This run uses the IHP SG13G2 PDK with a modified .lib file. The gates' delay, capacitance and power values were changed, so the results differ from those of the original IHP SG13G2. The other PDK files (.lef, .gds, wire RC) are unchanged.

## config.mk

```make
export PLATFORM = ihp-sg13g2
export DESIGN_NAME = uart_rx_fifo
export DESIGN_NICKNAME = d
export VERILOG_FILES = /design/src/rtl/uart_pkg.sv /design/src/rtl/uart_fifo_mem.sv /design/src/rtl/uart_rx_fifo.sv
export SDC_FILE = /design/constraint.sdc
export NUM_CORES = 1
export LEC_CHECK = 0
export BUFFER_PORTS_ARGS = -buffer_cell sg13g2_buf_2
export CORE_MARGIN = 22
export CORE_UTILIZATION = 60
export CTS_BUF_LIST = sg13g2_buf_4 sg13g2_buf_8 sg13g2_buf_16
export DETAILED_ROUTE_END_ITERATION = 10
export LIB_FILES = /design/modified/sg13g2_stdcell_typ_1p20V_25C.lib
export PLACE_DENSITY = 0.86
export SETUP_SLACK_MARGIN = 0.02
export SLEW_MARGIN = 20
export SYNTH_ARGS = -nofsm -noshare
export SYNTH_HDL_FRONTEND = slang
export SYNTH_HIERARCHICAL = 1
export SYNTH_SLANG_ARGS = --single-unit
```

## constraint.sdc

```tcl
create_clock -name clk -period 2.3 [get_ports clk]
set_clock_uncertainty 0.2 [all_clocks]
set_input_delay 0.23 -clock clk [delete_from_list [all_inputs] [get_ports clk]]
set_output_delay 0.23 -clock clk [all_outputs]
set_load 0.01 [all_outputs]
```

## src/rtl/uart_pkg.sv

```systemverilog
// uart_pkg: shared UART word width, capture FSM states and the rx entry record.
package uart_pkg;
  localparam int UART_WIDTH = 32;
  typedef enum logic {CAP_IDLE = 1'b0, CAP_ACK = 1'b1} cap_state_t;
  typedef struct packed {
    logic [UART_WIDTH-1:0] data;
    logic perr;
    logic ferr;
  } rx_entry_t;
endpackage

```

## src/rtl/uart_fifo_mem.sv

```systemverilog
// uart_fifo_mem: DEPTH x W storage, synchronous write, asynchronous read, no reset.
module uart_fifo_mem #(
  parameter int W = 34,
  parameter int DEPTH = 16
) (
  input  logic                     clk,
  input  logic                     we,
  input  logic [$clog2(DEPTH)-1:0] waddr,
  input  logic [W-1:0]             wdata,
  input  logic [$clog2(DEPTH)-1:0] raddr,
  output logic [W-1:0]             rdata
);
  logic [W-1:0] mem [DEPTH];
  always_ff @(posedge clk)
    if (we) mem[waddr] <= wdata;
  assign rdata = mem[raddr];
endmodule

```

## src/rtl/uart_rx_fifo.sv

```systemverilog
// uart_rx_fifo: UART receive capture handshake feeding a first-word-fall-through FIFO.
// Define UART_RX_FIFO_DROP_ERR_EN to discard words flagged with parity or framing errors.
module uart_rx_fifo
  import uart_pkg::*;
#(
  parameter int WIDTH = UART_WIDTH,
  parameter int DEPTH = 16
) (
  input  logic                      clk,
  input  logic                      rst_n,
  input  logic [WIDTH-1:0]          rx_data,
  input  logic                      rx_ready,
  input  logic                      parity_error,
  input  logic                      framing_error,
  output logic                      rx_clear,
  output logic [WIDTH-1:0]          m_data,
  output logic                      m_perr,
  output logic                      m_ferr,
  output logic                      m_valid,
  input  logic                      m_ready,
  output logic [$clog2(DEPTH):0]    level,
  output logic                      full,
  output logic                      empty,
  output logic                      overflow,
  input  logic                      ovf_clear
);
  localparam int AW = $clog2(DEPTH);
  cap_state_t state;
  logic [AW-1:0] wptr, rptr;
  logic [WIDTH+1:0] rdata;
  logic push_req, keep, pop, push, ovf_set;
  assign push_req = state == CAP_IDLE && rx_ready;
`ifdef UART_RX_FIFO_DROP_ERR_EN
  assign keep = !(parity_error || framing_error);
`else
  assign keep = 1'b1;
`endif
  assign pop     = m_valid && m_ready;
  assign push    = push_req && keep && (!full || pop);
  assign ovf_set = push_req && keep && full && !pop;
  assign full    = level == (AW+1)'(DEPTH);
  assign empty   = level == '0;
  assign m_valid = !empty;
  assign {m_data, m_perr, m_ferr} = rdata;
  // rx_clear tracks the ACK state so the receiver sees a registered acknowledge
  always_ff @(posedge clk or negedge rst_n)
    if (!rst_n) begin
      state    <= CAP_IDLE;
      rx_clear <= 1'b0;
      wptr     <= '0;
      rptr     <= '0;
      level    <= '0;
      overflow <= 1'b0;
    end else begin
      if (state == CAP_IDLE && rx_ready) begin
        state    <= CAP_ACK;
        rx_clear <= 1'b1;
      end else if (state == CAP_ACK && !rx_ready) begin
        state    <= CAP_IDLE;
        rx_clear <= 1'b0;
      end
      wptr     <= wptr + AW'(push);
      rptr     <= rptr + AW'(pop);
      level    <= level + (AW+1)'(push) - (AW+1)'(pop);
      overflow <= ovf_set || (overflow && !ovf_clear);
    end
  uart_fifo_mem #(.W(WIDTH+2), .DEPTH(DEPTH)) u_mem (
    .clk   (clk),
    .we    (push),
    .waddr (wptr),
    .wdata ({rx_data, parity_error, framing_error}),
    .raddr (rptr),
    .rdata (rdata)
  );
endmodule

```

## ihp-sg13g2_excerpts/config.mk

```make
# Excerpt of ihp-sg13g2/config.mk
# The design's config.mk overrides what is set with ?=.
export DONT_USE_CELLS += \
sg13g2_lgcp_1 \
sg13g2_sighold \
sg13g2_slgcp_1 \
sg13g2_dfrbp_2
export IO_PLACER_V ?= Metal2
export IO_PLACER_H ?= Metal3
export MIN_ROUTING_LAYER    ?= Metal2
export MAX_ROUTING_LAYER    ?= Metal5
```

## ihp-sg13g2_excerpts/tech.lef

```lef
# Excerpt of ihp-sg13g2/lef/sg13g2_tech.lef
LAYER Metal2
  TYPE ROUTING ;
  DIRECTION VERTICAL ;
  PITCH 0.48 ;
  WIDTH 0.20 ;
END Metal2
LAYER Metal3
  TYPE ROUTING ;
  DIRECTION HORIZONTAL ;
  PITCH 0.42 ;
  WIDTH 0.20 ;
END Metal3
LAYER Metal4
  TYPE ROUTING ;
  DIRECTION VERTICAL ;
  PITCH 0.48 ;
  WIDTH 0.20 ;
END Metal4
LAYER Metal5
  TYPE ROUTING ;
  DIRECTION HORIZONTAL ;
  PITCH 0.42 ;
  WIDTH 0.20 ;
END Metal5
# Excerpt of ihp-sg13g2/lef/sg13g2_stdcell.lef
SITE CoreSite
  CLASS CORE ;
  SIZE 0.48 BY 3.78 ;
END CoreSite
```

## ihp-sg13g2_excerpts/setRC.tcl

```tcl
# Excerpt of ihp-sg13g2/setRC.tcl
# Resistance in kohm and capacitance in pF, per um of wire. Final timing uses extracted values instead.
set_layer_rc -layer Metal2 -resistance 2.53519E-03 -capacitance 1.69121E-04
set_layer_rc -layer Metal3 -resistance 1.54329E-03 -capacitance 1.82832E-04
set_layer_rc -layer Metal4 -resistance 6.31424E-04 -capacitance 1.66454E-04
set_layer_rc -layer Metal5 -resistance 6.84051E-04 -capacitance 8.57431E-05
set_wire_rc -signal -resistance 2.07259E-03 -capacitance 1.73072E-04
set_wire_rc -clock -resistance 2.48603E-03 -capacitance 1.44812E-04
```

## ihp-sg13g2_excerpts/modified/cells.lib

```liberty
/* modified .lib: these are not the original PDK's values */
/* Excerpt of the modified library that the flow read. It holds, for a selection of cell families,
   the type with the most total area after synthesis (run 1). Some cells of the worst setup path
   after synthesis (run 1) are included. Delay tables are given for some arcs of that path, cut to
   the rows and columns near its slews and loads. Of an arc's conditions, only those that set its
   delay on the path are kept. The other tables are samples, cut to their first index points. Other
   cells, attributes and tables are omitted. */
/* /design/modified/sg13g2_stdcell_typ_1p20V_25C.lib (modified) */
library (sg13g2_stdcell_typ_1p20V_25C) {
  delay_model : table_lookup;
  capacitive_load_unit (1,pf);
  leakage_power_unit : "1pW";
  time_unit : "1ns";
  voltage_unit : "1V";
  input_threshold_pct_fall : 50;
  input_threshold_pct_rise : 50;
  nom_voltage : 1.2;
  output_threshold_pct_fall : 50;
  output_threshold_pct_rise : 50;
  slew_lower_threshold_pct_fall : 20;
  slew_lower_threshold_pct_rise : 20;
  slew_upper_threshold_pct_fall : 80;
  slew_upper_threshold_pct_rise : 80;
  power_lut_template (POWER_7x7ds1) {
    variable_1 : input_transition_time;
    variable_2 : total_output_net_capacitance;
  }
  lu_table_template (TIMING_DELAY_7x7ds1) {
    variable_1 : input_net_transition;
    variable_2 : total_output_net_capacitance;
  }
  power_lut_template (passive_POWER_7x1ds1) {
    variable_1 : input_transition_time;
  }
  cell (sg13g2_a21oi_2) {
    area : 14.5152;
    pin (Y) {
      direction : "output";
      function : "!((A1*A2)+B1)";
      max_capacitance : 0.6;
      timing () {
        related_pin : "B1";
        timing_sense : negative_unate;
        timing_type : combinational;
        when : "(A1 * !A2)";
        cell_rise (TIMING_DELAY_7x7ds1) {
          index_1 ("0.0186, 0.0966, 0.174");
          index_2 ("0.001, 0.0468, 0.078");
          values ( \
            "0.0365813, 0.16125, 0.243636", \
            "0.0601094, 0.193315, 0.275913", \
            "0.0738637, 0.224165, 0.307723" \
          );
        }
      }
    }
    pin (A1) {
      direction : "input";
      capacitance : 0.00465043;
    }
    pin (A2) {
      direction : "input";
      capacitance : 0.00486422;
    }
    pin (B1) {
      direction : "input";
      capacitance : 0.00451209;
    }
  }
  cell (sg13g2_a22oi_1) {
    area : 10.8486;
    cell_leakage_power : 70.8212;
    pin (Y) {
      direction : "output";
      function : "!((A1*A2)+(B1*B2))";
      max_capacitance : 0.3;
    }
    pin (A1) {
      direction : "input";
      capacitance : 0.00248289;
    }
    pin (A2) {
      direction : "input";
      capacitance : 0.00247655;
    }
    pin (B1) {
      direction : "input";
      capacitance : 0.0024303;
    }
    pin (B2) {
      direction : "input";
      capacitance : 0.00241231;
    }
  }
  cell (sg13g2_and2_1) {
    area : 9.072;
    cell_leakage_power : 94.9509;
    pin (X) {
      direction : "output";
      function : "(A*B)";
      max_capacitance : 0.3;
      timing () {
        related_pin : "A";
        timing_sense : positive_unate;
        timing_type : combinational;
        cell_rise (TIMING_DELAY_7x7ds1) {
          index_1 ("0.0186, 0.0966");
          index_2 ("0.001, 0.0234");
          values ( \
            "0.0556899, 0.113469", \
            "0.0827292, 0.141326" \
          );
        }
      }
    }
    pin (A) {
      direction : "input";
      capacitance : 0.00195777;
    }
    pin (B) {
      direction : "input";
      capacitance : 0.00195281;
    }
  }
  cell (sg13g2_buf_8) {
    area : 23.5872;
    cell_leakage_power : 367.126;
    pin (X) {
      direction : "output";
      function : "A";
      max_capacitance : 2.4;
      timing () {
        related_pin : "A";
        timing_sense : positive_unate;
        timing_type : combinational;
        cell_rise (TIMING_DELAY_7x7ds1) {
          index_1 ("0.0186, 0.0966, 0.174, 0.3294");
          index_2 ("0.001, 0.1872, 0.312");
          values ( \
            "0.0832469, 0.191779, 0.257141", \
            "0.139581, 0.249866, 0.315005", \
            "0.176231, 0.289441, 0.354441", \
            "0.229228, 0.349088, 0.413561" \
          );
        }
      }
      internal_power () {
        related_pin : "A";
        rise_power (POWER_7x7ds1) {
          index_1 ("0.0186, 0.0966");
          index_2 ("0.001, 0.1872, 0.312");
          values ( \
            "0.0291557, 0.0324903, 0.0326589", \
            "0.0285814, 0.0308888, 0.0316866" \
          );
        }
      }
    }
    pin (A) {
      direction : "input";
      capacitance : 0.00925104;
    }
  }
  cell (sg13g2_dfrbpq_1) {
    area : 48.9888;
    cell_leakage_power : 316.52;
    pin (Q) {
      direction : "output";
      function : "IQ";
      max_capacitance : 0.3;
      timing () {
        related_pin : "CLK";
        timing_sense : non_unate;
        timing_type : rising_edge;
        cell_fall (TIMING_DELAY_7x7ds1) {
          index_1 ("0.0186, 0.0966");
          index_2 ("0.001, 0.0234");
          values ( \
            "0.155828, 0.211209", \
            "0.193813, 0.249322" \
          );
        }
      }
    }
    pin (CLK) {
      direction : "input";
      capacitance : 0.00271429;
      internal_power () {
        rise_power (passive_POWER_7x1ds1) {
          index_1 ("0.0186, 0.0966");
          values ( \
            "0.00994212, 0.00959445" \
          );
        }
      }
    }
    pin (D) {
      direction : "input";
      capacitance : 0.00139123;
    }
    pin (RESET_B) {
      direction : "input";
      capacitance : 0.00498493;
    }
    ff (IQ,IQN) {
      clear : "RESET_B'";
      clocked_on : "CLK";
      next_state : "D";
    }
  }
  cell (sg13g2_inv_1) {
    area : 5.4432;
    cell_leakage_power : 41.5821;
    pin (Y) {
      direction : "output";
      function : "!(A)";
      max_capacitance : 0.3;
      timing () {
        related_pin : "A";
        timing_sense : negative_unate;
        timing_type : combinational;
        cell_rise (TIMING_DELAY_7x7ds1) {
          index_1 ("0.0186, 0.0966");
          index_2 ("0.001, 0.0234");
          values ( \
            "0.01748, 0.0721624", \
            "0.0338584, 0.108272" \
          );
        }
      }
    }
    pin (A) {
      direction : "input";
      capacitance : 0.00306817;
    }
  }
  cell (sg13g2_mux2_1) {
    area : 18.144;
    cell_leakage_power : 150.267;
    pin (X) {
      direction : "output";
      function : "(!S*A0)+(S*A1)";
      max_capacitance : 0.3;
      timing () {
        related_pin : "S";
        timing_sense : negative_unate;
        timing_type : combinational;
        when : "(A0 * !A1)";
        cell_fall (TIMING_DELAY_7x7ds1) {
          index_1 ("0.0186, 0.0966");
          index_2 ("0.001, 0.0234");
          values ( \
            "0.212069, 0.313167", \
            "0.263148, 0.364135" \
          );
        }
      }
      internal_power () {
        related_pin : "S";
        rise_power (POWER_7x7ds1) {
          index_1 ("0.0186, 0.0966, 0.174");
          index_2 ("0.001, 0.0234");
          values ( \
            "0.00862293, 0.0089845", \
            "0.00853616, 0.00887939", \
            "0.00850652, 0.00878249" \
          );
        }
      }
    }
    pin (A0) {
      direction : "input";
      capacitance : 0.00294738;
    }
    pin (A1) {
      direction : "input";
      capacitance : 0.00305769;
    }
    pin (S) {
      direction : "input";
      capacitance : 0.00535333;
    }
  }
  cell (sg13g2_nand2_1) {
    area : 7.2576;
    cell_leakage_power : 34.9356;
    pin (Y) {
      direction : "output";
      function : "!(A*B)";
      max_capacitance : 0.3;
    }
    pin (A) {
      direction : "input";
      capacitance : 0.00288593;
    }
    pin (B) {
      direction : "input";
      capacitance : 0.00297812;
    }
  }
  cell (sg13g2_nand2b_1) {
    area : 9.072;
    pin (Y) {
      direction : "output";
      function : "!(!A_N*B)";
      max_capacitance : 0.3;
      timing () {
        related_pin : "B";
        timing_sense : negative_unate;
        timing_type : combinational;
        cell_fall (TIMING_DELAY_7x7ds1) {
          index_1 ("0.0186, 0.0966, 0.174, 0.3294");
          index_2 ("0.001, 0.0234, 0.039");
          values ( \
            "0.0518619, 0.181533, 0.269153", \
            "0.0838017, 0.230113, 0.319", \
            "0.103333, 0.272398, 0.365715", \
            "0.12879, 0.342185, 0.446936" \
          );
        }
      }
    }
    pin (A_N) {
      direction : "input";
      capacitance : 0.00224218;
    }
    pin (B) {
      direction : "input";
      capacitance : 0.00302537;
    }
  }
  cell (sg13g2_nor2_2) {
    area : 10.8864;
    cell_leakage_power : 134.347;
    pin (Y) {
      direction : "output";
      function : "!(A+B)";
      max_capacitance : 0.3;
    }
    pin (A) {
      direction : "input";
      capacitance : 0.00429446;
    }
    pin (B) {
      direction : "input";
      capacitance : 0.0041472;
    }
  }
  cell (sg13g2_nor4_2) {
    area : 21.7728;
    pin (Y) {
      direction : "output";
      function : "!(A+B+C+D)";
      max_capacitance : 0.6;
      timing () {
        related_pin : "D";
        timing_sense : negative_unate;
        timing_type : combinational;
        cell_rise (TIMING_DELAY_7x7ds1) {
          index_1 ("0.0186, 0.0966");
          index_2 ("0.001, 0.0468");
          values ( \
            "0.0697378, 0.380704", \
            "0.0969217, 0.409395" \
          );
        }
      }
    }
    pin (A) {
      direction : "input";
      capacitance : 0.00426157;
    }
    pin (B) {
      direction : "input";
      capacitance : 0.0042307;
    }
    pin (C) {
      direction : "input";
      capacitance : 0.00419732;
    }
    pin (D) {
      direction : "input";
      capacitance : 0.00409514;
    }
  }
  cell (sg13g2_o21ai_1) {
    area : 9.072;
    cell_leakage_power : 89.9144;
    pin (Y) {
      direction : "output";
      function : "!((A1+A2)*B1)";
      max_capacitance : 0.3;
      timing () {
        related_pin : "A1";
        timing_sense : negative_unate;
        timing_type : combinational;
        cell_rise (TIMING_DELAY_7x7ds1) {
          index_1 ("0.0186, 0.0966, 0.174");
          index_2 ("0.001, 0.0234, 0.039");
          values ( \
            "0.090236, 0.301896, 0.446828", \
            "0.12872, 0.345643, 0.490957", \
            "0.153743, 0.383083, 0.528929" \
          );
        }
      }
    }
    pin (A1) {
      direction : "input";
      capacitance : 0.00276467;
    }
    pin (A2) {
      direction : "input";
      capacitance : 0.00273929;
    }
    pin (B1) {
      direction : "input";
      capacitance : 0.0026319;
    }
  }
  cell (sg13g2_or3_1) {
    area : 12.7008;
    cell_leakage_power : 86.5653;
    pin (X) {
      direction : "output";
      function : "(A+B+C)";
      max_capacitance : 0.3;
      timing () {
        related_pin : "A";
        timing_sense : positive_unate;
        timing_type : combinational;
        cell_rise (TIMING_DELAY_7x7ds1) {
          index_1 ("0.0186, 0.0966, 0.174");
          index_2 ("0.001, 0.0234");
          values ( \
            "0.0923157, 0.189042", \
            "0.150782, 0.248072", \
            "0.190532, 0.289383" \
          );
        }
      }
    }
    pin (A) {
      direction : "input";
      capacitance : 0.00256829;
    }
    pin (B) {
      direction : "input";
      capacitance : 0.00250235;
    }
    pin (C) {
      direction : "input";
      capacitance : 0.00237905;
    }
  }
  cell (sg13g2_tiehi) {
    area : 7.2576;
    cell_leakage_power : 22.6458;
    pin (L_HI) {
      direction : "output";
      function : "1";
    }
  }
  cell (sg13g2_xnor2_1) {
    area : 14.5152;
    cell_leakage_power : 155.814;
    pin (Y) {
      direction : "output";
      function : "!(A^B)";
      max_capacitance : 0.3;
      timing () {
        related_pin : "A";
        timing_sense : non_unate;
        timing_type : combinational;
        cell_rise (TIMING_DELAY_7x7ds1) {
          index_1 ("0.0186, 0.0966, 0.174");
          index_2 ("0.001, 0.0234");
          values ( \
            "0.0766985, 0.262845", \
            "0.115532, 0.308202", \
            "0.139657, 0.347377" \
          );
        }
      }
    }
    pin (A) {
      direction : "input";
      capacitance : 0.00550935;
    }
    pin (B) {
      direction : "input";
      capacitance : 0.00498654;
    }
  }
}
```

(results with the modified .lib)
* Cells and area after synthesis (run 1), for the excerpt's cell types
Cells by type:
- dfrbpq_1 | number 559, area 27384.7 um2
- mux2_1 | number 544, area 9870.3 um2
- buf_8 | number 57, area 1344.5 um2
- a22oi_1 | number 70, area 759.4 um2
- nand2_1 | number 36, area 261.3 um2
- xnor2_1 | number 8, area 116.1 um2
- nor2_2 | number 9, area 98.0 um2
- nand2b_1 | number 9, area 81.6 um2
- nor4_2 | number 2, area 43.5 um2
- o21ai_1 | number 4, area 36.3 um2
- and2_1 | number 3, area 27.2 um2
- inv_1 | number 5, area 27.2 um2
- a21oi_2 | number 1, area 14.5 um2
- or3_1 | number 1, area 12.7 um2
- tiehi | number 1, area 7.3 um2
- other types (16) | number 309, area 7598.7 um2
- total | number 1618, area 47683.4 um2

* Cell delays on the worst setup path before layout (run 1)
OpenSTA, ideal clock, no wires.
Launch: path type reg2reg, clock arrival at the launching flip-flop 0.0000 ns
Arcs:
- dfrbpq_1 | timing arc CLK to Q, transitions rise to fall, input transition 0.0000 ns, fanout 3, load 0.0143 pF, cell delay 0.1797 ns, output arrival 0.1797 ns
- nand2b_1 | timing arc A_N to Y, transitions fall to fall, input transition 0.0532 ns, fanout 4, load 0.0118 pF, cell delay 0.1689 ns, output arrival 0.3486 ns
- a21oi_2 | timing arc B1 to Y, transitions fall to rise, input transition 0.1115 ns, fanout 8, load 0.0267 pF, cell delay 0.1394 ns, output arrival 0.4880 ns
- nand2b_1 | timing arc B to Y, transitions rise to fall, input transition 0.1312 ns, fanout 1, load 0.0028 pF, cell delay 0.1050 ns, output arrival 0.5930 ns
- buf_2 | timing arc A to X, transitions fall to fall, input transition 0.0595 ns, fanout 4, load 0.0167 pF, cell delay 0.1511 ns, output arrival 0.7441 ns
- nor4_2 | timing arc D to Y, transitions fall to rise, input transition 0.0590 ns, fanout 1, load 0.0094 pF, cell delay 0.1410 ns, output arrival 0.8851 ns
- buf_8 | timing arc A to X, transitions rise to rise, input transition 0.1600 ns, fanout 7, load 0.0498 pF, cell delay 0.1991 ns, output arrival 1.0842 ns
- buf_8 | timing arc A to X, transitions rise to rise, input transition 0.0652 ns, fanout 10, load 0.0540 pF, cell delay 0.1481 ns, output arrival 1.2323 ns
- mux2_1 | timing arc S to X, transitions rise to fall, input transition 0.0622 ns, fanout 1, load 0.0014 pF, cell delay 0.2425 ns, output arrival 1.4748 ns
End of the path: data arrival time 1.4748 ns, data required time 1.9700 ns, slack 0.4952 ns

(results with the modified .lib)
==> impl_metrics.csv, run 1 <==
group,metric,value,unit
global_route,grt_overflow,0,
logic_synthesis,ys_seq_elements,559,
clock_network,cts_tree,"built",
clock_network,cts_root_buf,"buf_16",
setup_path,rr_worst_depth,8,
logic_synthesis,synth_top_area_cell,"dfrbpq_1",
logic_synthesis,synth_comb_area_leader,"multiplexers",
finish,drive_above_1_share,16.0,%
outcome,status,"finished with violations",
global_route,grt_max_degree,17,
floorplan,std_cell_rows,74,
route,routed_wl,102000,um
place,place_hpwl,61300,um
logic_synthesis,synth.area.mux_share,31.6,%
min_path,hp-class,"in2reg",
finish,final_util,74.6,%
clock_network,cts_htree_levels,4,
floorplan,start_util,60.5,%
sta,worst_slack,-250,ps
sta,hold_viol_final,0,
logic_synthesis,ys_seq_area_share,57.4,%
sta,relSlewSlack,83.6,%
place,placed_area,52400,um^2
setup_path,r2r-start,"level[2]",
global_route,use_metal4,0.582,%
finish,num_antenna_cells,0,
logic_synthesis,synth-compound-area-share,1.86,%
clock_network,cts.path.max_buffers,3,
logic_synthesis,netlist_area,47700,um^2
clock_network,cts_buffers,87,
finish,area_delta_synth_final,23.3,%
global_route,grt_pass1_vias,17100,
place,portBuffers,82,
pwr,ir_drop,13900,uV
logic_synthesis,yosys.area_share.simple,1.80,%
logic_synthesis,yosysUniqueCellTypes,31,
route,drc_errors,0,
sta,max_freq,0.392,GHz
place,routabilityCongestion,0.494,
floorplan,io_pins,83,
sta,fanout_violations,1,
setup_path,critPathCapture,"m_data[20]",
floorplan,coreArea,78800,um^2
sta,slew_viol_final,0,
pwr,power_density,649,nW/um^2
setup_path,cp-startpoint,"rptr[2]",
clock_network,clock_latency,530,ps
floorplan,die_width,326,um
setup_path,r2r_setup_slack,10,ps
sta,setup_viol,137,
setup_path,cp_data_arrival_time,2120,ps
min_path,whs_path_depth,3,
finish,layout_common_cells,"557 x dfrbpq_1, 544 x mux2_1, 544 x tiehi, 136 x mux4_1, 122 x buf_1",
outcome,failed_checks,"fanout limit, setup timing",
setup_path,start_kind,"flop",
job,drv_cap,0,
logic_synthesis,syn_inst,1618,
finish,nNetsFinal,2510,
floorplan,well_tap_count,0,
clock_network,clk_pin_slew_worst_paths,40,ps
sta,period_needed,2550,ps
global_route,antenna_found_initial,0,
route,vias_per_cell,6.73,
sta,finalCritPeriodShare,111,%
global_route,grt_pass1_wl,137000,um
setup_path,critPathKind,"reg2out",
setup_path,cp_max_fo,8,
logic_synthesis,synth_warnings,4,
global_route,top_usage_layer,"Metal2",
route,drtIter0Drc,1245,
floorplan,dieHeight,326,um
global_route,metal3_usage,16.7,%
logic_synthesis,synth-xor-area-share,0.304,%
finish,layout_commonest_cell,"dfrbpq_1",
route,drtAntennaViolNets,0,
route,wire_per_inst,41.3,um
pwr,leakagePower,873,nW
route,num_vias,16700,
setup_path,r2r-end,"u_mem/mem[2][5]",
logic_synthesis,synth_top_area_share,57.4,%
logic_synthesis,syn_avg_cell_area,29.5,um^2
sta,worst_slew_pin_slew,410,ps
finish,final_area,58800,um^2
clock_network,cts.sinks,559,
logic_synthesis,synthTopCellsByArea,"dfrbpq_1 57%, mux2_1 21%, mux4_1 11%, buf_8 2.8%, buf_16 2.3%",
setup_path,end_kind,"output port",
route,dr.pass1.iters,5,
floorplan,die-area,106000,um^2
sta,rsz0062_at_grt,"true",
global_route,grt_usage,11.2,%
setup_path,cp.required,1870,ps
global_route,use_metal2,28.8,%
-- where the power goes --
part	internal [mW]	switching (mW)
Clock	4.82	3.16
Combinational	6.55	4.50
Sequential	17.2	1.95
-- synth_stat cells --
cell and count:
nor4_2 2, and2_1 3, nor2b_1 4, o21ai_1 4, buf_8 57, buf_4 10, a22oi_1 70, tiehi 1
nand2b_1 9, nand3_1 4, a21oi_1 5, buf_16 24, inv_1 5, nand2_2 2, mux4_1 136, nor3_1 3
xor2_1 2, or3_1 1, buf_1 84, nor2_1 6, nor3_2 6, dfrbpq_1 559, buf_2 15, nand4_1 3
nand2_1 36, xnor2_1 8, nor2_2 9, mux2_1 544, a21oi_2 1, a221oi_1 2, nand3b_1 3
-- state kept, by name, summed over array words and instances (netlist names) --
register	flops
rptr	4
rx_clear	1
level	5
wptr	4
u_mem/mem	544
overflow	1
-- critical path, cell delays in order, from the launching register on --
cell and delay, ps:
dfrbpq_2 260, buf_16 180, buf_8 160, buf_16 150, mux4_1 380, a22oi_1 150, nand2_1 130, buf_2 160
-- timing repair --
item                       CTS  global route
pin swaps                   14            20
resized for setup           99            35
hold endpoints to repair   119             0
setup endpoints to repair   34           350
setup buffers               14            20
hold buffers                33             0
-- how the worst min path moves through the flow --
stage	start	end	slack [ps]
final	rx_data[8]	u_mem/mem[1][10]	70
after floorplan	rptr[2]	rptr[2]	100
after global routing	rx_data[8]	u_mem/mem[1][10]	40
after CTS	rx_data[8]	u_mem/mem[1][10]	20
after detailed placement	overflow	overflow	100
after global placement	overflow	overflow	90
-- kinds of logic after synthesis --
group                     Yosys count
AOI/OAI and AO/OA                  82
xor gates and xnor gates           10
buffers and inverters             195
DFF                               559
muxes                             680
other                               1
and+or+nand+nor                    91
-- through the flow --
stage | std cells | TNS, ps | power (mW) | hold WS, ps | setup WS [ps]
3_3_place_gp | 2317 | 0 | 28.1 | 94.9 | 77.6
6_report | 2480 | -9350 | 38.2 | 67.0 | -250
4_1_cts | 2462 | -6070 | 37.2 | 23.9 | -245
3_5_place_dp | 2317 | 0 | 28.5 | 95.4 | 0.589
2_1_floorplan | 2161 | 0 | 25.6 | 99.8 | 495
5_1_grt | 2480 | -20100 | 39.3 | 37.2 | -377
-- cell type report --
| cell class | count | area [um^2] |
|---|---|---|
| Multi-Input combinational cell | 863 | 17000 |
| Sequential cell | 559 | 27400 |
| Fill cell | 2571 | 20000 |
| Inverter | 5 | 27.2 |
| Timing Repair Buffer | 411 | 6020 |
| Clock inverter | 1 | 5.44 |
| Clock buffer | 97 | 4400 |
| Tie cell | 544 | 3950 |
-- per-layer routing --
layer / up-vias / share of wire [%] / routed length (um)
Metal1: 7738 / - / -
Metal2: 8260 / 55 / 55900
Metal3: 674 / 40 / 40700
Metal4: 14 / 5.4 / 5540
Metal5: - / 0.10 / 106
Note: power is estimated with default switching activity, not from simulation.
==> inputs of run 2 (changes only) <==
--- a/config.mk
+++ b/config.mk
@@ -7,11 +7,10 @@
 export LEC_CHECK = 0
 export BUFFER_PORTS_ARGS = -buffer_cell sg13g2_buf_2
 export CORE_MARGIN = 22
-export CORE_UTILIZATION = 60
-export CTS_BUF_LIST = sg13g2_buf_4 sg13g2_buf_8 sg13g2_buf_16
+export CORE_UTILIZATION = 45
 export DETAILED_ROUTE_END_ITERATION = 10
 export LIB_FILES = /design/modified/sg13g2_stdcell_typ_1p20V_25C.lib
-export PLACE_DENSITY = 0.86
+export PLACE_DENSITY = 0.68
 export SETUP_SLACK_MARGIN = 0.02
 export SLEW_MARGIN = 20
 export SYNTH_ARGS = -nofsm -noshare
==> constraint.sdc (replaced) <==
create_clock -name clk -period 2.6 [get_ports clk]
set_clock_uncertainty 0.2 [all_clocks]
set_input_delay 0.26 -clock clk [delete_from_list [all_inputs] [get_ports clk]]
set_output_delay 0.26 -clock clk [all_outputs]
set_load 0.01 [all_outputs]
(results with the modified .lib)
==> run 2 against run 1 <==
  * The flow finishes with violations (fanout limit)
  * First-iteration DRC count fell by 54%
  * Global-route usage decreased by 3.1 points
  * Routed wire length shrank 17%
  * Clock-buffer cell count is 1 higher
  * Clock power down 13%
  * Die area grew 29%
  * Largest power group unchanged
==> impl_metrics.csv, run 2 (same netlist as run 1, synthesis figures left out) <==
group,metric,value,unit
setup_path,end_kind,"output port",
sta,hold_viol_final,0,
finish,layout_commonest_cell,"dfrbpq_1",
floorplan,die_width,370,um
route,wire_per_inst,34.6,um
setup_path,r2r-end,"u_mem/mem[0][15]",
sta,fanout_violations,1,
sta,relSlewSlack,81.1,%
outcome,status,"finished with violations",
setup_path,cp_max_fo,7,
sta,max_freq,0.400,GHz
place,portBuffers,82,
sta,fin_setup_tns,0,ps
setup_path,cp.required,2140,ps
setup_path,start_kind,"flop",
finish,final_util,55.9,%
sta,period_needed,2500,ps
global_route,grt_pass1_vias,16600,
route,dr.pass1.iters,4,
global_route,antenna_found_initial,0,
pwr,leakagePower,1470,nW
min_path,min_from,"rx_data[23]",
finish,reg_top3,"u_mem/mem x544, level x5",
setup_path,rr_worst_depth,7,
min_path,whs_path_depth,3,
place,place_hpwl,61300,um
setup_path,r2r_setup_slack,280,ps
floorplan,std_cell_rows,85,
finish,num_antenna_cells,0,
min_path,hp-class,"in2reg",
route,vias_per_cell,5.96,
route,wl_metal3,38700,um
clock_network,cts_tree,"built",
clock_network,clock_latency,550,ps
global_route,grt_usage,8.13,%
setup_path,critPathKind,"reg2out",
sta,finalCritPeriodShare,96.1,%
route,drtAntennaViolNets,0,
sta,worst_hold_slack,79.3,ps
clock_network,clk_pin_slew_worst_paths,40,ps
clock_network,cts.path.max_buffers,3,
finish,nNetsFinal,2474,
floorplan,io_pins,83,
sta,setup_viol,0,
global_route,grt_pass1_wl,128000,um
outcome,failed_checks,"fanout limit",
place,dp.cells,2300,
clock_network,cts_buffers,87,
global_route,grt_max_degree,17,
sta,worst_slew_pin_slew,473,ps
global_route,grt_overflow,0,
place,pre_cts_ws,114,ps
floorplan,die-area,137000,um^2
setup_path,r2r-start,"rx_clear",
clock_network,cts.sinks,559,
place,routabilityCongestion,0.491,
setup_path,cp_data_arrival_time,2040,ps
route,routed_wl,84600,um
pwr,power_density,563,nW/um^2
sta,slew_viol_final,0,
sta,rsz0062_at_grt,"true",
sta,worst_slack,102,ps
finish,regMostFlops,"u_mem/mem",
route,wl_metal4,792,um
floorplan,well_tap_count,0,
finish,drive_above_1_share,15.6,%
clock_network,cts_root_buf,"buf_16",
pwr,ir_drop,8200,uV
finish,layout_common_cells,"557 x dfrbpq_1, 544 x mux2_1, 544 x tiehi, 136 x mux4_1, 127 x buf_16",
job,drv_cap,0,
route,wl_metal2,45100,um
route,drc_errors,0,
route,drtIter0Drc,571,
floorplan,dieHeight,370,um
clock_network,cts_htree_levels,4,
floorplan,coreArea,105000,um^2
floorplan,start_util,45.6,%
finish,fin_cells,2444,
finish,area_delta_synth_final,22.6,%
finish,largest_reg_flops,544,
route,num_vias,14600,
min_path,min_to,"u_mem/mem[6][25]",
==> run 2: where the power goes <==
| group | internal [mW] | switching, mW | total [mW] |
|---|---|---|---|
| clock | 4.27 | 2.69 | 6.96 |
| sequential | 15.2 | 1.42 | 16.6 |
| combinational | 5.79 | 3.55 | 9.34 |
==> run 2: what timing repair did <==
action	CTS	global route
resized for setup	126	30
hold endpoints to repair	126	0
hold buffers	34	0
setup buffers	3	9
pin swaps	10	15
endpoints found under the setup margin	34	40
==> run 2: routing by layer <==
metal | share of wire [%] | vias up | track usage, %
Metal2 | 53 | 6789 | 19.2
Metal3 | 46 | 102 | 13.7
Metal5 | 0 | - | 0
Metal1 | - | 7678 | -
Metal4 | 0.94 | 0 | 0.127
==> run 2: area by class of cell <==
type	count	area (um^2)
Tie cell	544	3950
Multi-Input combinational cell	863	17000
Fill cell	5055	46100
Clock buffer	98	4410
Inverter	5	27.2
Timing Repair Buffer	375	5660
Sequential cell	559	27400
==> run 2: worst max-delay path by stage <==
stage	from	end	slack, ps	cells after the start
after floorplan	rx_ready	u_mem/mem[0][10]	780	8
after global placement	rx_ready	u_mem/mem[14][16]	130	8
after detailed placement	rx_ready	u_mem/mem[14][16]	110	8
after CTS	rptr[2]	m_data[25]	-10	7
after global routing	rptr[2]	m_data[15]	-80	7
final	rptr[0]	m_data[27]	100	6
==> run 2: critical path: stages (launching register included) <==
cell and delay, ps:
dfrbpq_2 260, buf_16 180, buf_2 170, mux4_1 420
a22oi_1 110, nand2_1 150, buf_2 190
==> run 2: metrics by stage <==
step           power, mW  cell area (um^2)
3_3_place_gp        24.9             52000
5_1_grt             34.3             58500
2_1_floorplan       22.6             51600
3_5_place_dp        25.1             52000
4_1_cts             32.9             58100
6_report            32.9             58500
==> inputs of run 3 (changes only) <==
==> constraint.sdc (replaced) <==
create_clock -name clk -period 2.7 [get_ports clk]
set_clock_uncertainty 0.2 [all_clocks]
set_input_delay 0.27 -clock clk [delete_from_list [all_inputs] [get_ports clk]]
set_output_delay 0.27 -clock clk [all_outputs]
set_load 0.01 [all_outputs]
(results with the modified .lib)
==> run 3 against run 2 <==
  * Clock-buffer cell count unchanged
  * Critical path depth grew 1
  * Power is 4.2% lower
  * Final cell count rose by 0.33%
  * Largest cell class unchanged
  * Cell area fell by 0.68%
  * The flow still finishes with violations (fanout limit)
  * Sequential share of layout area rose by 0.32 points
  * Combinational power shrank 5.7%
  * Worst hold slack better by 23 ps
  * Core utilization down 0.38 points
  * Via count is 0.53% higher
==> impl_metrics.csv, run 3 (same netlist as run 1, synthesis figures left out) <==
group,metric,value,unit
outcome,status,"finished with violations",
outcome,failed_checks,"fanout limit",
floorplan,start_util,45.6,%
route,dr.pass1.iters,4,
finish,regMostFlops,"u_mem/mem",
floorplan,well_tap_count,0,
setup_path,path_cells,"buf_8 > buf_8 > buf_1 > mux4_1 > a22oi_1 > nand2_2 > buf_2",
floorplan,die-area,137000,um^2
setup_path,start_kind,"flop",
floorplan,std_cell_rows,85,
route,drc_errors,0,
place,routabilityCongestion,0.492,
global_route,grt_usage,8.11,%
route,drtAntennaViolNets,0,
finish,fin_cells,2452,
sta,hold_viol_final,0,
route,num_vias,14600,
sta,fin_setup_tns,0,ps
global_route,grt_pass1_wl,128000,um
clock_network,clock_latency,550,ps
global_route,grt_pass1_vias,16600,
pwr,power,31.5,mW
sta,max_freq,0.381,GHz
global_route,antenna_found_initial,0,
route,vias_per_cell,5.97,
floorplan,coreArea,105000,um^2
min_path,hp-class,"in2reg",
global_route,grt_max_degree,17,
setup_path,max_stage_delay,290,ps
sta,setup_viol,0,
clock_network,cts.sinks,559,
place,place_hpwl,62000,um
place,pre_cts_ws,175,ps
floorplan,io_pins,83,
finish,layout_common_cells,"557 x dfrbpq_1, 544 x mux2_1, 544 x tiehi, 136 x mux4_1, 126 x buf_2",
finish,nNetsFinal,2482,
route,wire_per_inst,34.6,um
sta,finalCritPeriodShare,97.2,%
finish,layout_commonest_cell,"dfrbpq_1",
clock_network,cts_buffers,87,
setup_path,cpMostUsedCell,"buf_8",
setup_path,cp_data_arrival_time,2160,ps
setup_path,cp.required,2230,ps
route,drtIter0Drc,529,
clock_network,cts_tree,"built",
clock_network,cts_root_buf,"buf_16",
global_route,grt_overflow,0,
pwr,ir_drop,8260,uV
pwr,leakagePower,1470,nW
finish,largest_reg_flops,544,
place,portBuffers,82,
sta,worst_slew_pin_slew,474,ps
finish,reg_top3,"u_mem/mem x544, level x5",
clock_network,cts_htree_levels,4,
sta,slew_viol_final,0,
sta,rsz0062_at_grt,"true",
sta,fanout_violations,1,
setup_path,slowest_stage,"dfrbpq_2",
route,routed_wl,84900,um
clock_network,clk_pin_slew_worst_paths,40,ps
floorplan,die_width,370,um
setup_path,critPathKind,"reg2out",
job,drv_cap,0,
setup_path,cp_max_fo,8,
floorplan,dieHeight,370,um
finish,drive_above_1_share,15.6,%
pwr,power_density,543,nW/um^2
setup_path,end_kind,"output port",
clock_network,cts.path.max_buffers,3,
finish,num_antenna_cells,0,
setup_path,r2r_setup_slack,320,ps
finish,area_delta_synth_final,21.8,%
place,dp.cells,2309,
sta,relSlewSlack,81.1,%
finish,final_util,55.5,%
sta,worst_slack,74.7,ps
sta,period_needed,2630,ps
==> run 3: worst paths after layout <==
path                                  start                 to  cells after the start
worst max-delay path                rptr[0]         m_data[28]                      7
worst min-delay path            rx_data[29]  u_mem/mem[12][31]                      3
worst max register to register     rx_clear   u_mem/mem[1][21]                      7
worst min register to register     level[4]           level[4]                      2
max in group asynchronous             rst_n            wptr[0]                      3
min in group asynchronous             rst_n           overflow                      2
==> run 3: worst max-delay path, delay by kind of cell, from the launching register on <==
family                 cells  cell delay [ps]
DFF                        1              290
buffers and inverters      4              790
AOI/OAI and AO/OA          1              140
and+or+nand+nor            1              120
muxes                      1              280
==> run 3: through the flow <==
step	instance area, um^2	hold slack, ps
after floorplan	51600	99.8
after global routing	58100	28.4
after global placement	52000	93.2
after CTS	57600	10.4
after detailed placement	52000	96.2
final	58100	102
==> run 3: routing by layer <==
layer   wire length [um]  GRT usage, %  up-vias
Metal1                 -             -     7675
Metal2             44800          19.2     6835
Metal3             39100          13.7      132
Metal4               936        0.0433        4
Metal5                43             0        -
==> run 3: repair_timing <==
item | 4_1_cts | 5_1_grt
cloned | 0 | 0
setup endpoints to repair | 34 | 33
hold endpoints to repair | 96 | 0
hold buffers | 34 | 0
setup buffers | 5 | 6
resized for setup | 78 | 32
pin swaps | 6 | 10
==> run 3: report_power, final <==
part           internal, mW  total [mW]  switching, mW
clock                  4.11        6.70           2.59
combinational          5.43        8.81           3.38
sequential             14.6        16.0           1.39
total                  24.2        31.5           7.37
==> run 3: final cells by class <==
cell class | instances | area (um^2)
Timing Repair Buffer | 383 | 5260
Inverter | 5 | 27.2
Tie cell | 544 | 3950
Sequential cell | 559 | 27400
Clock buffer | 98 | 4410
Fill cell | 5111 | 46500
Multi-Input combinational cell | 863 | 17000
